Note: the PDK is modified. The flow below ran on IHP SG13G2 with a modified .lib file, in which the cells' delays, pin capacitances and power were randomly rescaled. The results are therefore not those of the original IHP SG13G2. The other PDK files (.lef, .gds, wire RC) are unchanged.

### src/rtl/dda_move_splitter.sv
// Splits signed relative moves into rate-limited chunks and streams them into the
// DDA generator's chunk buffer, throttled by its full flag; abort flushes the buffer.
module dda_move_splitter #(
    parameter int WR_HIGH   = 2,
    parameter int WR_GAP    = 2,
    parameter int LS_CYCLES = 2
) (
    input  logic        clk,
    input  logic        rst_n,
    input  logic        cmd_valid,
    output logic        cmd_ready,
    input  logic [15:0] cmd_steps,
    input  logic [6:0]  cmd_rate,
    input  logic        abort,
    input  logic        flag_full,
    output logic        wr,
    output logic [7:0]  nx,
    output logic        ls,
    output logic        busy,
    output logic        done,
    output logic        aborted,
    output logic [15:0] remaining
);

    typedef enum logic [2:0] {
        S_IDLE,
        S_CHECK,
        S_WRITE,
        S_GAP,
        S_FLUSH
    } state_t;

    state_t      state_q, state_d;
    logic [7:0]  cnt_q, cnt_d;
    logic        dir_q, dir_d;
    logic [6:0]  rate_q, rate_d;
    logic [15:0] remaining_q, remaining_d;
    logic [7:0]  nx_q, nx_d;
    logic        done_q, done_d;
    logic        aborted_q, aborted_d;

    logic [15:0] cmd_mag;
    logic [6:0]  chunk;

    // Two's-complement negate; -32768 maps onto 0x8000, which is its magnitude.
    assign cmd_mag   = cmd_steps[15] ? (~cmd_steps + 16'd1) : cmd_steps;
    assign chunk     = ({9'd0, rate_q} < remaining_q) ? rate_q : remaining_q[6:0];
    assign cmd_ready = (state_q == S_IDLE) & ~abort & rst_n;

    always_comb begin
        state_d     = state_q;
        cnt_d       = cnt_q;
        dir_d       = dir_q;
        rate_d      = rate_q;
        remaining_d = remaining_q;
        nx_d        = nx_q;
        done_d      = 1'b0;
        aborted_d   = 1'b0;

        if (abort && state_q != S_FLUSH) begin
            state_d     = S_FLUSH;
            cnt_d       = 8'd0;
            remaining_d = 16'd0;
        end else begin
            case (state_q)
                S_IDLE: begin
                    if (cmd_valid && cmd_ready) begin
                        dir_d       = cmd_steps[15];
                        remaining_d = cmd_mag;
                        rate_d      = (cmd_rate == 7'd0) ? 7'd1 : cmd_rate;
                        if (cmd_mag == 16'd0) begin
                            done_d = 1'b1;
                        end else begin
                            state_d = S_CHECK;
                        end
                    end
                end
                S_CHECK: begin
                    if (!flag_full) begin
                        nx_d    = {dir_q, chunk};
                        cnt_d   = 8'd0;
                        state_d = S_WRITE;
                    end
                end
                S_WRITE: begin
                    // The chunk only counts as written once the full strobe completes.
                    if (cnt_q == 8'(WR_HIGH - 1)) begin
                        remaining_d = remaining_q - {9'd0, nx_q[6:0]};
                        cnt_d       = 8'd0;
                        state_d     = S_GAP;
                    end else begin
                        cnt_d = cnt_q + 8'd1;
                    end
                end
                S_GAP: begin
                    if (cnt_q == 8'(WR_GAP - 1)) begin
                        cnt_d = 8'd0;
                        if (remaining_q == 16'd0) begin
                            state_d = S_IDLE;
                            done_d  = 1'b1;
                        end else begin
                            state_d = S_CHECK;
                        end
                    end else begin
                        cnt_d = cnt_q + 8'd1;
                    end
                end
                S_FLUSH: begin
                    // LS high for LS_CYCLES, then one low cycle before leaving.
                    if (cnt_q == 8'(LS_CYCLES)) begin
                        cnt_d = 8'd0;
                        if (!abort) begin
                            state_d   = S_IDLE;
                            aborted_d = 1'b1;
                        end
                    end else begin
                        cnt_d = cnt_q + 8'd1;
                    end
                end
                default: begin
                    state_d = S_IDLE;
                    cnt_d   = 8'd0;
                end
            endcase
        end
    end

    always_ff @(posedge clk) begin
        if (!rst_n) begin
            state_q     <= S_IDLE;
            cnt_q       <= 8'd0;
            dir_q       <= 1'b0;
            rate_q      <= 7'd1;
            remaining_q <= 16'd0;
            nx_q        <= 8'd0;
            done_q      <= 1'b0;
            aborted_q   <= 1'b0;
        end else begin
            state_q     <= state_d;
            cnt_q       <= cnt_d;
            dir_q       <= dir_d;
            rate_q      <= rate_d;
            remaining_q <= remaining_d;
            nx_q        <= nx_d;
            done_q      <= done_d;
            aborted_q   <= aborted_d;
        end
    end

    assign wr        = (state_q == S_WRITE);
    assign ls        = (state_q == S_FLUSH) && (cnt_q < 8'(LS_CYCLES));
    assign busy      = (state_q != S_IDLE);
    assign nx        = nx_q;
    assign done      = done_q;
    assign aborted   = aborted_q;
    assign remaining = remaining_q;

endmodule

### config.mk
export PLATFORM = ihp-sg13g2
export DESIGN_NAME = dda_move_splitter
export DESIGN_NICKNAME = d
export VERILOG_FILES = /design/src/rtl/dda_move_splitter.sv
export SDC_FILE = /design/constraint.sdc
export NUM_CORES = 1
export LEC_CHECK = 0
export BUFFER_PORTS_ARGS = -buffer_cell sg13g2_buf_1
export CAP_MARGIN = 20
export CORE_MARGIN = 20
export CORE_UTILIZATION = 54
export CTS_BUF_LIST = sg13g2_buf_4
export DETAILED_ROUTE_END_ITERATION = 8
export GPL_TIMING_DRIVEN = 0
export LIB_FILES = /design/modified/sg13g2_stdcell_typ_1p20V_25C.lib
export PLACE_DENSITY_LB_ADDON = 0.08
export SLEW_MARGIN = 5
export SYNTH_ARGS = -nofsm -noshare
export SYNTH_HDL_FRONTEND = slang
export SYNTH_SLANG_ARGS = --single-unit
### constraint.sdc
create_clock -name clk -period 1.4 [get_ports clk]
set_input_delay 0.07 -clock clk [delete_from_list [all_inputs] [get_ports clk]]
set_output_delay 0.07 -clock clk [all_outputs]
set_load 0.02 [all_outputs]
### ihp-sg13g2_excerpts/config.mk
# Excerpt of ihp-sg13g2/config.mk
# The design's config.mk overrides what is set with ?=.
export DONT_USE_CELLS += \
sg13g2_lgcp_1 \
sg13g2_sighold \
sg13g2_slgcp_1 \
sg13g2_dfrbp_2
export IO_PLACER_V ?= Metal2
export IO_PLACER_H ?= Metal3
export CORE_MARGIN ?= 17.5
export PLACE_DENSITY ?= 0.65
export MIN_ROUTING_LAYER    ?= Metal2
export MAX_ROUTING_LAYER    ?= Metal5
### ihp-sg13g2_excerpts/tech.lef
# Excerpt of ihp-sg13g2/lef/sg13g2_tech.lef
LAYER Metal2
  TYPE ROUTING ;
  DIRECTION VERTICAL ;
  PITCH 0.48 ;
  WIDTH 0.20 ;
END Metal2
LAYER Metal3
  TYPE ROUTING ;
  DIRECTION HORIZONTAL ;
  PITCH 0.42 ;
  WIDTH 0.20 ;
END Metal3
LAYER Metal4
  TYPE ROUTING ;
  DIRECTION VERTICAL ;
  PITCH 0.48 ;
  WIDTH 0.20 ;
END Metal4
LAYER Metal5
  TYPE ROUTING ;
  DIRECTION HORIZONTAL ;
  PITCH 0.42 ;
  WIDTH 0.20 ;
END Metal5
# Excerpt of ihp-sg13g2/lef/sg13g2_stdcell.lef
SITE CoreSite
  CLASS CORE ;
  SIZE 0.48 BY 3.78 ;
END CoreSite
### ihp-sg13g2_excerpts/setRC.tcl
# Excerpt of ihp-sg13g2/setRC.tcl
# Resistance in kohm and capacitance in pF, per um of wire. Final timing uses extracted values instead.
set_layer_rc -layer Metal2 -resistance 2.53519E-03 -capacitance 1.69121E-04
set_layer_rc -layer Metal3 -resistance 1.54329E-03 -capacitance 1.82832E-04
set_layer_rc -layer Metal4 -resistance 6.31424E-04 -capacitance 1.66454E-04
set_layer_rc -layer Metal5 -resistance 6.84051E-04 -capacitance 8.57431E-05
set_wire_rc -signal -resistance 2.07259E-03 -capacitance 1.73072E-04
set_wire_rc -clock -resistance 2.48603E-03 -capacitance 1.44812E-04
### ihp-sg13g2_excerpts/modified/cells.lib
/* modified .lib: these are not the original PDK's values */
/* Excerpt of the modified library that the flow read. Cells: for some kinds of gate, the type with
   the most instances after synthesis of the first run. Some cells of the worst setup path after
   synthesis of the first run are included. Delay tables are given for some arcs of that path, cut
   to the rows and columns near its slews and loads. Where several tables fit an arc's edges, the
   slowest sets its delay; tables that set no delay on this path are left out. Further tables are
   examples, with their first few index points only. Other cells, attributes and tables are omitted.
   */
/* /design/modified/sg13g2_stdcell_typ_1p20V_25C.lib (modified) */
library (sg13g2_stdcell_typ_1p20V_25C) {
  delay_model : table_lookup;
  capacitive_load_unit (1,pf);
  leakage_power_unit : "1pW";
  time_unit : "1ns";
  voltage_unit : "1V";
  nom_voltage : 1.2;
  power_lut_template (POWER_7x7ds1) {
    variable_1 : input_transition_time;
    variable_2 : total_output_net_capacitance;
  }
  lu_table_template (TIMING_DELAY_7x7ds1) {
    variable_1 : input_net_transition;
    variable_2 : total_output_net_capacitance;
  }
  power_lut_template (passive_POWER_7x1ds1) {
    variable_1 : input_transition_time;
  }
  cell (sg13g2_a21oi_1) {
    area : 9.072;
    cell_leakage_power : 112.187;
    pin (Y) {
      direction : "output";
      function : "!((A1*A2)+B1)";
      max_capacitance : 0.3;
      internal_power () {
        related_pin : "B1";
        rise_power (POWER_7x7ds1) {
          index_1 ("0.0186, 0.0966");
          index_2 ("0.001, 0.0234");
          values ( \
            "0.00310874, 0.003729", \
            "0.00302634, 0.00338401" \
          );
        }
      }
    }
    pin (A1) {
      direction : "input";
      capacitance : 0.00235086;
    }
    pin (A2) {
      direction : "input";
      capacitance : 0.0023786;
    }
    pin (B1) {
      direction : "input";
      capacitance : 0.00224507;
    }
  }
  cell (sg13g2_a221oi_1) {
    area : 14.5152;
    pin (Y) {
      direction : "output";
      function : "!((A1*A2)+(B1*B2)+C1)";
      max_capacitance : 0.3;
      timing () {
        related_pin : "B1";
        timing_sense : negative_unate;
        timing_type : combinational;
        when : "(A1 * !A2 * B2 * !C1)";
        cell_rise (TIMING_DELAY_7x7ds1) {
          index_1 ("0.0186, 0.0966");
          index_2 ("0.001, 0.0234");
          values ( \
            "0.0658506, 0.2044", \
            "0.0842524, 0.224906" \
          );
        }
      }
    }
    pin (A1) {
      direction : "input";
      capacitance : 0.00231391;
    }
    pin (A2) {
      direction : "input";
      capacitance : 0.00234193;
    }
    pin (B1) {
      direction : "input";
      capacitance : 0.00228113;
    }
    pin (B2) {
      direction : "input";
      capacitance : 0.00235606;
    }
    pin (C1) {
      direction : "input";
      capacitance : 0.0022276;
    }
  }
  cell (sg13g2_and2_1) {
    area : 9.072;
    cell_leakage_power : 126.601;
    pin (X) {
      direction : "output";
      function : "(A*B)";
      max_capacitance : 0.3;
      timing () {
        related_pin : "B";
        timing_sense : positive_unate;
        timing_type : combinational;
        cell_fall (TIMING_DELAY_7x7ds1) {
          index_1 ("0.0186, 0.0966");
          index_2 ("0.001, 0.0234, 0.039");
          values ( \
            "0.0491558, 0.094372, 0.122414", \
            "0.0778927, 0.124014, 0.152171" \
          );
        }
      }
    }
    pin (A) {
      direction : "input";
      capacitance : 0.00175437;
    }
    pin (B) {
      direction : "input";
      capacitance : 0.00174992;
    }
  }
  cell (sg13g2_buf_1) {
    area : 7.2576;
    cell_leakage_power : 112.523;
    pin (X) {
      direction : "output";
      function : "A";
      max_capacitance : 0.3;
      timing () {
        related_pin : "A";
        timing_sense : positive_unate;
        timing_type : combinational;
        cell_fall (TIMING_DELAY_7x7ds1) {
          index_1 ("0.0186, 0.0966");
          index_2 ("0.001, 0.0234, 0.039");
          values ( \
            "0.063238, 0.129469, 0.171329", \
            "0.102578, 0.170563, 0.212502" \
          );
        }
      }
    }
    pin (A) {
      direction : "input";
      capacitance : 0.00162964;
    }
  }
  cell (sg13g2_dfrbpq_1) {
    area : 48.9888;
    cell_leakage_power : 775.984;
    pin (Q) {
      direction : "output";
      function : "IQ";
      max_capacitance : 0.3;
      timing () {
        related_pin : "CLK";
        timing_sense : non_unate;
        timing_type : rising_edge;
        cell_fall (TIMING_DELAY_7x7ds1) {
          index_1 ("0.0186, 0.0966");
          index_2 ("0.001, 0.0234, 0.039");
          values ( \
            "0.135771, 0.184024, 0.214483", \
            "0.168867, 0.217231, 0.247811" \
          );
        }
      }
    }
    pin (CLK) {
      direction : "input";
      capacitance : 0.00282507;
      internal_power () {
        rise_power (passive_POWER_7x1ds1) {
          index_1 ("0.0186, 0.0966");
          values ( \
            "0.0125934, 0.012153" \
          );
        }
      }
    }
    pin (D) {
      direction : "input";
      capacitance : 0.00144801;
    }
    pin (RESET_B) {
      direction : "input";
      capacitance : 0.00518839;
    }
    ff (IQ,IQN) {
      clear : "RESET_B'";
      clocked_on : "CLK";
      next_state : "D";
    }
  }
  cell (sg13g2_inv_1) {
    area : 5.4432;
    cell_leakage_power : 86.9444;
    pin (Y) {
      direction : "output";
      function : "!(A)";
      max_capacitance : 0.3;
      timing () {
        related_pin : "A";
        timing_sense : negative_unate;
        timing_type : combinational;
        cell_rise (TIMING_DELAY_7x7ds1) {
          index_1 ("0.0186, 0.0966");
          index_2 ("0.001, 0.0234, 0.039");
          values ( \
            "0.0176856, 0.0730113, 0.110198", \
            "0.0342567, 0.109546, 0.148214" \
          );
        }
      }
    }
    pin (A) {
      direction : "input";
      capacitance : 0.00223661;
    }
  }
  cell (sg13g2_mux2_1) {
    area : 18.144;
    cell_leakage_power : 300.534;
    pin (X) {
      direction : "output";
      function : "(!S*A0)+(S*A1)";
      max_capacitance : 0.3;
      timing () {
        related_pin : "S";
        timing_sense : negative_unate;
        timing_type : combinational;
        when : "(A0 * !A1)";
        cell_fall (TIMING_DELAY_7x7ds1) {
          index_1 ("0.0186, 0.0966, 0.174");
          index_2 ("0.001, 0.0234, 0.039");
          values ( \
            "0.174645, 0.257902, 0.303422", \
            "0.21671, 0.299876, 0.34555", \
            "0.243515, 0.326533, 0.372394" \
          );
        }
      }
    }
    pin (A0) {
      direction : "input";
      capacitance : 0.00283616;
    }
    pin (A1) {
      direction : "input";
      capacitance : 0.0029423;
    }
    pin (S) {
      direction : "input";
      capacitance : 0.00515132;
    }
  }
  cell (sg13g2_nand2_1) {
    area : 7.2576;
    cell_leakage_power : 75.5584;
    pin (Y) {
      direction : "output";
      function : "!(A*B)";
      max_capacitance : 0.3;
      internal_power () {
        related_pin : "B";
        rise_power (POWER_7x7ds1) {
          index_1 ("0.0186, 0.0966, 0.174");
          index_2 ("0.001, 0.0234");
          values ( \
            "0.00210997, 0.00226955", \
            "0.00194495, 0.00212231", \
            "0.00207079, 0.0020556" \
          );
        }
      }
    }
    pin (A) {
      direction : "input";
      capacitance : 0.0024819;
    }
    pin (B) {
      direction : "input";
      capacitance : 0.00256118;
    }
  }
  cell (sg13g2_nand2b_1) {
    area : 9.072;
    pin (Y) {
      direction : "output";
      function : "!(!A_N*B)";
      max_capacitance : 0.3;
      timing () {
        related_pin : "A_N";
        timing_sense : positive_unate;
        timing_type : combinational;
        cell_fall (TIMING_DELAY_7x7ds1) {
          index_1 ("0.0186, 0.0966");
          index_2 ("0.001, 0.0234");
          values ( \
            "0.0476142, 0.120601", \
            "0.0720922, 0.14553" \
          );
        }
      }
    }
    pin (A_N) {
      direction : "input";
      capacitance : 0.00192827;
    }
    pin (B) {
      direction : "input";
      capacitance : 0.00260182;
    }
  }
  cell (sg13g2_nor2_1) {
    area : 7.2576;
    cell_leakage_power : 71.3142;
    pin (Y) {
      direction : "output";
      function : "!(A+B)";
      max_capacitance : 0.3;
    }
    pin (A) {
      direction : "input";
      capacitance : 0.00212848;
    }
    pin (B) {
      direction : "input";
      capacitance : 0.00204334;
    }
  }
  cell (sg13g2_nor3_1) {
    area : 9.072;
    pin (Y) {
      direction : "output";
      function : "!(A+B+C)";
      max_capacitance : 0.3;
      timing () {
        related_pin : "C";
        timing_sense : negative_unate;
        timing_type : combinational;
        cell_rise (TIMING_DELAY_7x7ds1) {
          index_1 ("0.0186, 0.0966");
          index_2 ("0.001, 0.0234");
          values ( \
            "0.0703616, 0.327556", \
            "0.102308, 0.36521" \
          );
        }
      }
    }
    pin (A) {
      direction : "input";
      capacitance : 0.00210769;
    }
    pin (B) {
      direction : "input";
      capacitance : 0.00211558;
    }
    pin (C) {
      direction : "input";
      capacitance : 0.00202913;
    }
  }
  cell (sg13g2_o21ai_1) {
    area : 9.072;
    cell_leakage_power : 94.98;
    pin (Y) {
      direction : "output";
      function : "!((A1+A2)*B1)";
      max_capacitance : 0.3;
      timing () {
        related_pin : "A2";
        timing_sense : negative_unate;
        timing_type : combinational;
        cell_rise (TIMING_DELAY_7x7ds1) {
          index_1 ("0.0186, 0.0966");
          index_2 ("0.001, 0.0234");
          values ( \
            "0.0596535, 0.220691", \
            "0.0896553, 0.257032" \
          );
        }
      }
    }
    pin (A1) {
      direction : "input";
      capacitance : 0.00266352;
    }
    pin (A2) {
      direction : "input";
      capacitance : 0.00263907;
    }
    pin (B1) {
      direction : "input";
      capacitance : 0.00253561;
    }
  }
  cell (sg13g2_or3_1) {
    area : 12.7008;
    pin (X) {
      direction : "output";
      function : "(A+B+C)";
      max_capacitance : 0.3;
      timing () {
        related_pin : "C";
        timing_sense : positive_unate;
        timing_type : combinational;
        cell_rise (TIMING_DELAY_7x7ds1) {
          index_1 ("0.0186, 0.0966, 0.174");
          index_2 ("0.001, 0.0234");
          values ( \
            "0.0676793, 0.147026", \
            "0.111177, 0.191602", \
            "0.138504, 0.22035" \
          );
        }
      }
    }
    pin (A) {
      direction : "input";
      capacitance : 0.00179002;
    }
    pin (B) {
      direction : "input";
      capacitance : 0.00174406;
    }
    pin (C) {
      direction : "input";
      capacitance : 0.00165813;
    }
  }
  cell (sg13g2_or4_1) {
    area : 14.5152;
    cell_leakage_power : 84.3941;
    pin (X) {
      direction : "output";
      function : "(A+B+C+D)";
      max_capacitance : 0.3;
    }
    pin (A) {
      direction : "input";
      capacitance : 0.00178562;
    }
    pin (B) {
      direction : "input";
      capacitance : 0.00172303;
    }
    pin (C) {
      direction : "input";
      capacitance : 0.00170043;
    }
    pin (D) {
      direction : "input";
      capacitance : 0.00164378;
    }
  }
  cell (sg13g2_tiehi) {
    area : 7.2576;
    cell_leakage_power : 49.9368;
    pin (L_HI) {
      direction : "output";
      function : "1";
    }
  }
  cell (sg13g2_xnor2_1) {
    area : 14.5152;
    cell_leakage_power : 214.244;
    pin (Y) {
      direction : "output";
      function : "!(A^B)";
      max_capacitance : 0.3;
      timing () {
        related_pin : "A";
        timing_sense : non_unate;
        timing_type : combinational;
        cell_rise (TIMING_DELAY_7x7ds1) {
          index_1 ("0.0186, 0.0966, 0.174");
          index_2 ("0.001, 0.0234, 0.039");
          values ( \
            "0.069627, 0.238611, 0.353724", \
            "0.10488, 0.279786, 0.395365", \
            "0.12678, 0.31535, 0.431927" \
          );
        }
      }
    }
    pin (A) {
      direction : "input";
      capacitance : 0.00505961;
    }
    pin (B) {
      direction : "input";
      capacitance : 0.00457948;
    }
  }
}
(results with the modified .lib)
; ---- Cells and area after synthesis of the first run, for the excerpt's cell types
[synth_cells_by_type]
columns = cell_type, n, area_um2
row1 = nand2_1, 51, 370.1
row2 = a21oi_1, 48, 435.5
row3 = dfrbpq_1, 45, 2204.5
row4 = o21ai_1, 40, 362.9
row5 = nor2_1, 33, 239.5
row6 = inv_1, 24, 130.6
row7 = buf_1, 23, 166.9
row8 = nor3_1, 22, 199.6
row9 = nand2b_1, 17, 154.2
row10 = xnor2_1, 14, 203.2
row11 = a221oi_1, 12, 174.2
row12 = and2_1, 7, 63.5
row13 = mux2_1, 3, 54.4
row14 = or4_1, 3, 43.5
row15 = or3_1, 3, 38.1
row16 = tiehi, 1, 7.3
row17 = other types (21), 103, 1186.0
row18 = total, 449, 6034.1

; ---- Slew, load and delay along the worst setup path after synthesis of the first run
; Ideal clock, no wire load.
[synth_path_start]
kind = register -> register
launch_clock_arrival_ns = 0.0000
[synth_path_arcs]
columns = cell_type, arc, edges, input_slew_ns, output_load_pF, arc_delay_ns
row1 = dfrbpq_1, CLK->Q, rise->fall, 0.0000, 0.0226, 0.1743
row2 = buf_4, A->X, fall->fall, 0.0671, 0.0130, 0.1130
row3 = nand2b_1, A_N->Y, fall->fall, 0.0321, 0.0102, 0.0817
row4 = a221oi_1, B1->Y, fall->rise, 0.0610, 0.0038, 0.0934
row5 = or3_1, C->X, rise->rise, 0.0813, 0.0019, 0.1059
row6 = buf_2, A->X, rise->rise, 0.0267, 0.0142, 0.0962
row7 = a22oi_1, B1->Y, rise->fall, 0.0489, 0.0042, 0.0436
row8 = and2_1, B->X, fall->fall, 0.0409, 0.0016, 0.0586
row9 = buf_1, A->X, fall->fall, 0.0142, 0.0064, 0.0771
row10 = nor3_1, C->Y, fall->rise, 0.0361, 0.0052, 0.1260
row11 = mux2_1, S->X, rise->fall, 0.1380, 0.0025, 0.2366
row12 = o21ai_1, A2->Y, fall->rise, 0.0446, 0.0014, 0.0728
[synth_capture]
arrival_time_ns = 1.2790
required_time_ns = 1.2872
path_slack_ns = 0.0081

(results with the modified .lib)
==> qor.txt, run 1 <==
status: complete, but fails checks
failing checks: negative setup slack
Metal2 WL: 7.762 mm
die width: 145.7 µm
First DRT Iteration DRCs: 445
mux contribution to synthesized area: 0.9021%
Slew @ Worst Pin: 426.7 ps
CP max stage delay: 180 ps
largest net degree at the start of global routing: 9
syn_area_per_cell: 13.44 µm²
core area: 10,730 µm²
setup violators final: 3
CP Class: flip-flop to output port
min Tclk post-route: 1414 ps
Metal4 routed WL: 1.368 mm
Buf+Inv Stages, Crit Path: 10
Worst-path clk slew: 60 ps
Hold Path Class: input pin to flip-flop
relative slew slack: 82.98%
Synth Instances: 449
Simple-Gate Fraction of Synth Area: 29.35%
CP Launch Type: flip-flop
H-Tree Level Count: 3
Cell Int Power: 0.002758 W
clock tree sinks: 45
Total Nets Final: 659
FMAX: 0.7073 GHz
vias in the first global route: 3,608
tap cell count: 0
first-pass detailed-route iteration total: 5
Seq/Total Area, Yosys: 36.53%
Min-Delay Startpoint: cmd_rate[0]
max-slew violations: 0
cell mode on critical path: buf_1
area delta synth->final: 33.07%
CTS root buf: buf_4
main combinational cell family by area after synthesis: simple AND/OR/NAND/NOR gates
CP delay by family, top: buffers and inverters
initial antenna violation count: 0
CP max-delay cell: dfrbpq_2
endpoints failing hold: 0
CTS tree: done
# fillers: 499
r2r startpoint: state_q[2]
Synth cell types: 37
CP Launch Point: remaining[7]
Syn Std Cell Area: 6035 µm²
fin crit share: 101.0%
GRT Residual Overflow: 0
CP Capture Type: output port
Power Dens Cells: 416.9 nW/µm²
most frequent cells in the layout: 122 x buf_1, 46 x nand2_1, 46 x a21oi_1
Switch Pwr: 0.0005896 W
All-Layer GR Usage: 9.593%
ANT cells: 0
area leader, netlist: dfrbpq_1
worst slack at placement: -469.0 ps
critical-path cell list: buf_1 -> buf_1 -> buf_1 -> buf_1 -> buf_1 -> buf_1 -> buf_1 -> buf_1 -> buf_1 -> buf_2
first-pass GRT wire length: 23.55 mm
share of the synthesized area in the top cell type: 36.53%
final worst slack: -13.77 ps
Skew-Pair Late Insertion Delay: 280 ps
Top Ports: 58
# Max-Cap Violations: 0
prevailing post-synth register cell: dfrbpq_1
leak pwr: 211.1 nW
Die Area: 21,230 µm²
final WL: 15.63 mm
overall power: 0.003348 W
Routed WL per cell: 24.74 µm
share of cells above drive strength 1: 15.51%
vias per inst: 6.147
Reg power frac: 60.5%
Longest Clk Path Bufs: 2
Peak VDD IR: 7725 µV
Req. time, crit path: 1330 ps
Worst Path Arrival: 1340 ps
pins over their fanout limit: 0
die height: 145.7 µm
CTS Buf Count: 9
GPL Wtd Cong: 0.5112
most common cell after layout, fill and taps aside: buf_1
Max FO, Critical Path: 2
Area contributors post-synth: dfrbpq_1 37%, a21oi_1 7.2%, nand2_1 6.1%
YS warnings: 1
Clk network pwr share: 20.8%
register bit total from synthesis: 45
Final Skew: 7.812 ps
via count: 3,885
Initial Utilization: 56.25%
Rows: 27
dpl hpwl: 11.34 mm
Net Sw Frac: 17.61%
compound-gate portion of the synthesized area: 19.87%
XOR/XNOR Fraction of Synth Area: 5.292%
unrepaired setup endpoints after global routing: yes
drt drc: 0
count of input and output buffers: 55
combinational share of power: 18.7%
Antenna Nets Post-Route: 0
Metal3 WL: 6.459 mm
-- routing by layer --
layer	GRT usage [%]	vias to the layer above	share of wire, %
Metal3	14.41	231	41
Metal1	-	1915	-
Metal5	0	-	0.27
Metal4	0.5843	4	8.8
Metal2	24.71	1735	50
-- state kept, by name, summed over array words and instances, names as in the netlist --
register   count
aborted        1
cnt_q          8
dir_q          1
done           1
nx             8
rate_q         7
remaining     16
state_q        3
-- kinds of logic after synthesis --
| family | Yosys count |
|---|---|
| AND/OR/NAND/NOR | 195 |
| AO/OA/AOI/OAI | 120 |
| buffers and inverters | 63 |
| flip-flops | 45 |
| XOR/XNOR | 22 |
| multiplexers | 3 |
| other | 1 |
-- power by group through the flow --
stage / combinational, W / clock (W) / sequential [W]
final: 0.000625 / 0.000698 / 0.00203
after global routing: 0.000671 / 0.000758 / 0.00202
after CTS: 0.000524 / 0.000709 / 0.00202
after detailed placement: 0.000427 / 0 / 0.00205
after global placement: 0.000401 / 0 / 0.00205
after floorplan: 0.000290 / 0 / 0.00206
-- stage by stage --
stage	cell area, µm²	std cells	utilization [%]	hold slack (ps)	TNS [ps]
5_1_grt	8031	632	74.85	6.171	-479.5
2_1_floorplan	6354	493	-	146.8	0
4_1_cts	7610	606	70.93	32.11	-1.654
6_report	8031	632	74.85	27.41	-25.43
3_3_place_gp	6753	548	62.95	224.8	-1418
3_5_place_dp	6891	567	64.23	225.9	-10150
-- synth_stat cells, types with 4 or more instances --
master     n
a21oi_1   48
a221oi_1  12
a22oi_1   16
and2_1     7
and3_1     5
buf_1     23
buf_2      8
buf_4      7
dfrbpq_1  45
inv_1     24
nand2_1   51
nand2b_1  17
nand3_1   18
nand3b_1   5
nor2_1    33
nor2b_1    4
nor3_1    22
nor4_1    11
o21ai_1   40
xnor2_1   14
xor2_1     8
-- worst register-to-register path, stage by stage (launching register included) --
cell and delay [ps]:
dfrbpq_1 160, buf_4 90, buf_8 100, nor3_2 130
buf_2 130, nand3_1 80, buf_8 130, nand2_2 30
buf_1 130, o21ai_1 90, nor4_1 190
-- what timing repair did --
action | 4_1_cts | 5_1_grt
setup buffers | 25 | 39
endpoints found under the hold margin | 7 | 0
hold buffers | 7 | 0
endpoints found under the setup margin | 40 | 39
gates resized for setup | 54 | 41
pin swaps | 15 | 28
-- worst paths after layout --
kind | endpoint | slack (ps) | cells past startpoint
setup / recovery | remaining[7] | -10 | 10
hold / removal | rate_q[0] | 30 | 3
setup reg to reg | remaining[6] | -10 | 10
hold reg to reg | nx[7] | 240 | 2
-- area by class of cell --
class	instances	area (µm²)	share of cell area, %
plain buffers	25	292.1	3.638
repair buffers	140	1354	16.85
inverters	25	141.5	1.762
flip-flops and latches	45	2217	27.61
tie cells	45	326.6	4.067
multi-input cells	340	3525	43.90
clock buffers	12	174.2	2.169
No activity file was read; power rests on OpenSTA's default activity.
==> run 2, diff against run 1 <==
==> constraint.sdc (replaced) <==
create_clock -name clk -period 1.4 [get_ports clk]
set_input_delay 0.07 -clock clk [delete_from_list [all_inputs] [get_ports clk]]
set_output_delay 0.07 -clock clk [all_outputs]
set_load 0.1 [all_outputs]
(results with the modified .lib)
==> qor.txt, run 2 (synthesized netlist as in run 1, its figures left out) <==
status: finished, final reports clean
GRT Residual Overflow: 0
via count: 3,807
CTS tree: done
Slew @ Worst Pin: 712.9 ps
count of input and output buffers: 55
Metal3 WL: 6.458 mm
CP Capture Type: flip-flop
Antenna Nets Post-Route: 0
Metal4 routed WL: 1.224 mm
setup violators final: 0
FF+latch area: 2234 µm²
Req. time, crit path: 1570 ps
Peak VDD IR: 4579 µV
All-Layer GR Usage: 9.640%
Hold Path Class: input pin to flip-flop
final worst slack: 12.79 ps
vias per inst: 6.241
CP Launch Type: flip-flop
CTS root buf: buf_4
Die Area: 21,230 µm²
First DRT Iteration DRCs: 374
max-slew violations: 0
Rows: 27
Largest register FFs: 16
footprint of the multi-input gates: 3529 µm²
WHS Path Cells: 3
die height: 145.7 µm
FMAX: 0.7209 GHz
Worst-path clk slew: 60 ps
vias in the first global route: 3,645
leak pwr: 215.7 nW
share of cells above drive strength 1: 17.87%
cell count of the worst reg-to-reg path: 9
most frequent cells in the layout: 93 x buf_1, 46 x nand2_1, 45 x a21oi_1, 45 x tiehi, 40 x o21ai_1
most common cell after layout, fill and taps aside: buf_1
CTS Buf Count: 9
tap cell count: 0
Skew-Pair Late Insertion Delay: 280 ps
final WL: 15.29 mm
Min-Delay Startpoint: rst_n
GPL Wtd Cong: 0.5180
Crit Reg-Reg Endpoint: remaining[9]
Hold Slack: 49.64 ps
clock tree sinks: 45
Total Nets Final: 633
Max FO, Critical Path: 4
drt drc: 0
first-pass detailed-route iteration total: 4
CP Class: flip-flop to flip-flop
endpoints failing hold: 0
Worst Hold Path EP: nx[5]
r2r startpoint: cnt_q[3]
Longest Clk Path Bufs: 2
Top Ports: 58
die width: 145.7 µm
Final Skew: 12.54 ps
Routed WL per cell: 25.07 µm
relative slew slack: 71.57%
pins over their fanout limit: 0
Metal2 WL: 7.588 mm
# fillers: 516
ANT cells: 0
Worst Path Arrival: 1560 ps
core area: 10,730 µm²
unrepaired setup endpoints after global routing: yes
initial antenna violation count: 0
min Tclk post-route: 1387 ps
dpl hpwl: 11.69 mm
# Max-Cap Violations: 0
Power Dens Cells: 427.9 nW/µm²
first-pass GRT wire length: 23.57 mm
R2R setup slack: 10 ps
H-Tree Level Count: 3
worst slack at placement: -499.8 ps
Initial Utilization: 56.25%
area delta synth->final: 30.46%
largest net degree at the start of global routing: 9
fin crit share: 99.09%
-- run 2: worst max-delay path by stage --
stage                  from             to  cells after the start
2_1_floorplan  remaining[0]  remaining[12]                     11
3_3_place_gp       cnt_q[3]  remaining[14]                      9
3_5_place_dp     state_q[2]  remaining[14]                     12
4_1_cts        remaining[7]          nx[3]                     11
5_1_grt            cnt_q[3]  remaining[12]                      8
6_report           cnt_q[3]   remaining[9]                      9
-- run 2: layout make-up --
type,count,share of cell area (%)
buffer,25,3.296
clock buffer,12,2.212
multi-input combinational,340,44.83
inverter,25,1.798
timing repair buffer,114,15.07
clock inverter,4,0.2766
tie,45,4.148
sequential,45,28.37
-- run 2: routing by layer --
layer	GRT usage (%)	part of all wire (%)
Metal2	24.89	50
Metal5	0	0.14
Metal4	0.4977	8.0
Metal3	14.51	42
-- run 2: worst max-delay path, cell delays in order (launching register included) --
cell	delay, ps
dfrbpq_2	180
nor4_2	190
nand3b_1	130
buf_1	120
nor2_2	100
buf_2	140
nor2_2	80
nor4_2	170
o21ai_1	100
a21oi_1	70
-- run 2: report_power, final --
group | internal [W] | switching, W
logic | 0.000298 | 0.000325
clock network | 0.000408 | 0.000310
registers | 0.00201 | 0.0000158
total | 0.00272 | 0.000651
-- run 2: what timing repair did --
item,in CTS,in global routing
endpoints found under the hold margin,7,1
gates resized for setup,57,33
hold buffers,7,1
endpoints found under the setup margin,44,31
setup buffers,21,14
pin swaps,17,21
-- run 2: through the flow --
step	instances	utilization [%]	instance area, µm²	TNS, ps	power, W
6_report	610	73.38	7873	0	0.003369
3_3_place_gp	548	63.57	6820	-1180	0.002531
3_5_place_dp	567	64.86	6958	-10740	0.002559
4_1_cts	603	71.32	7651	0	0.003343
2_1_floorplan	493	-	6421	-120.1	0.002426
5_1_grt	610	73.38	7873	-128.4	0.003482
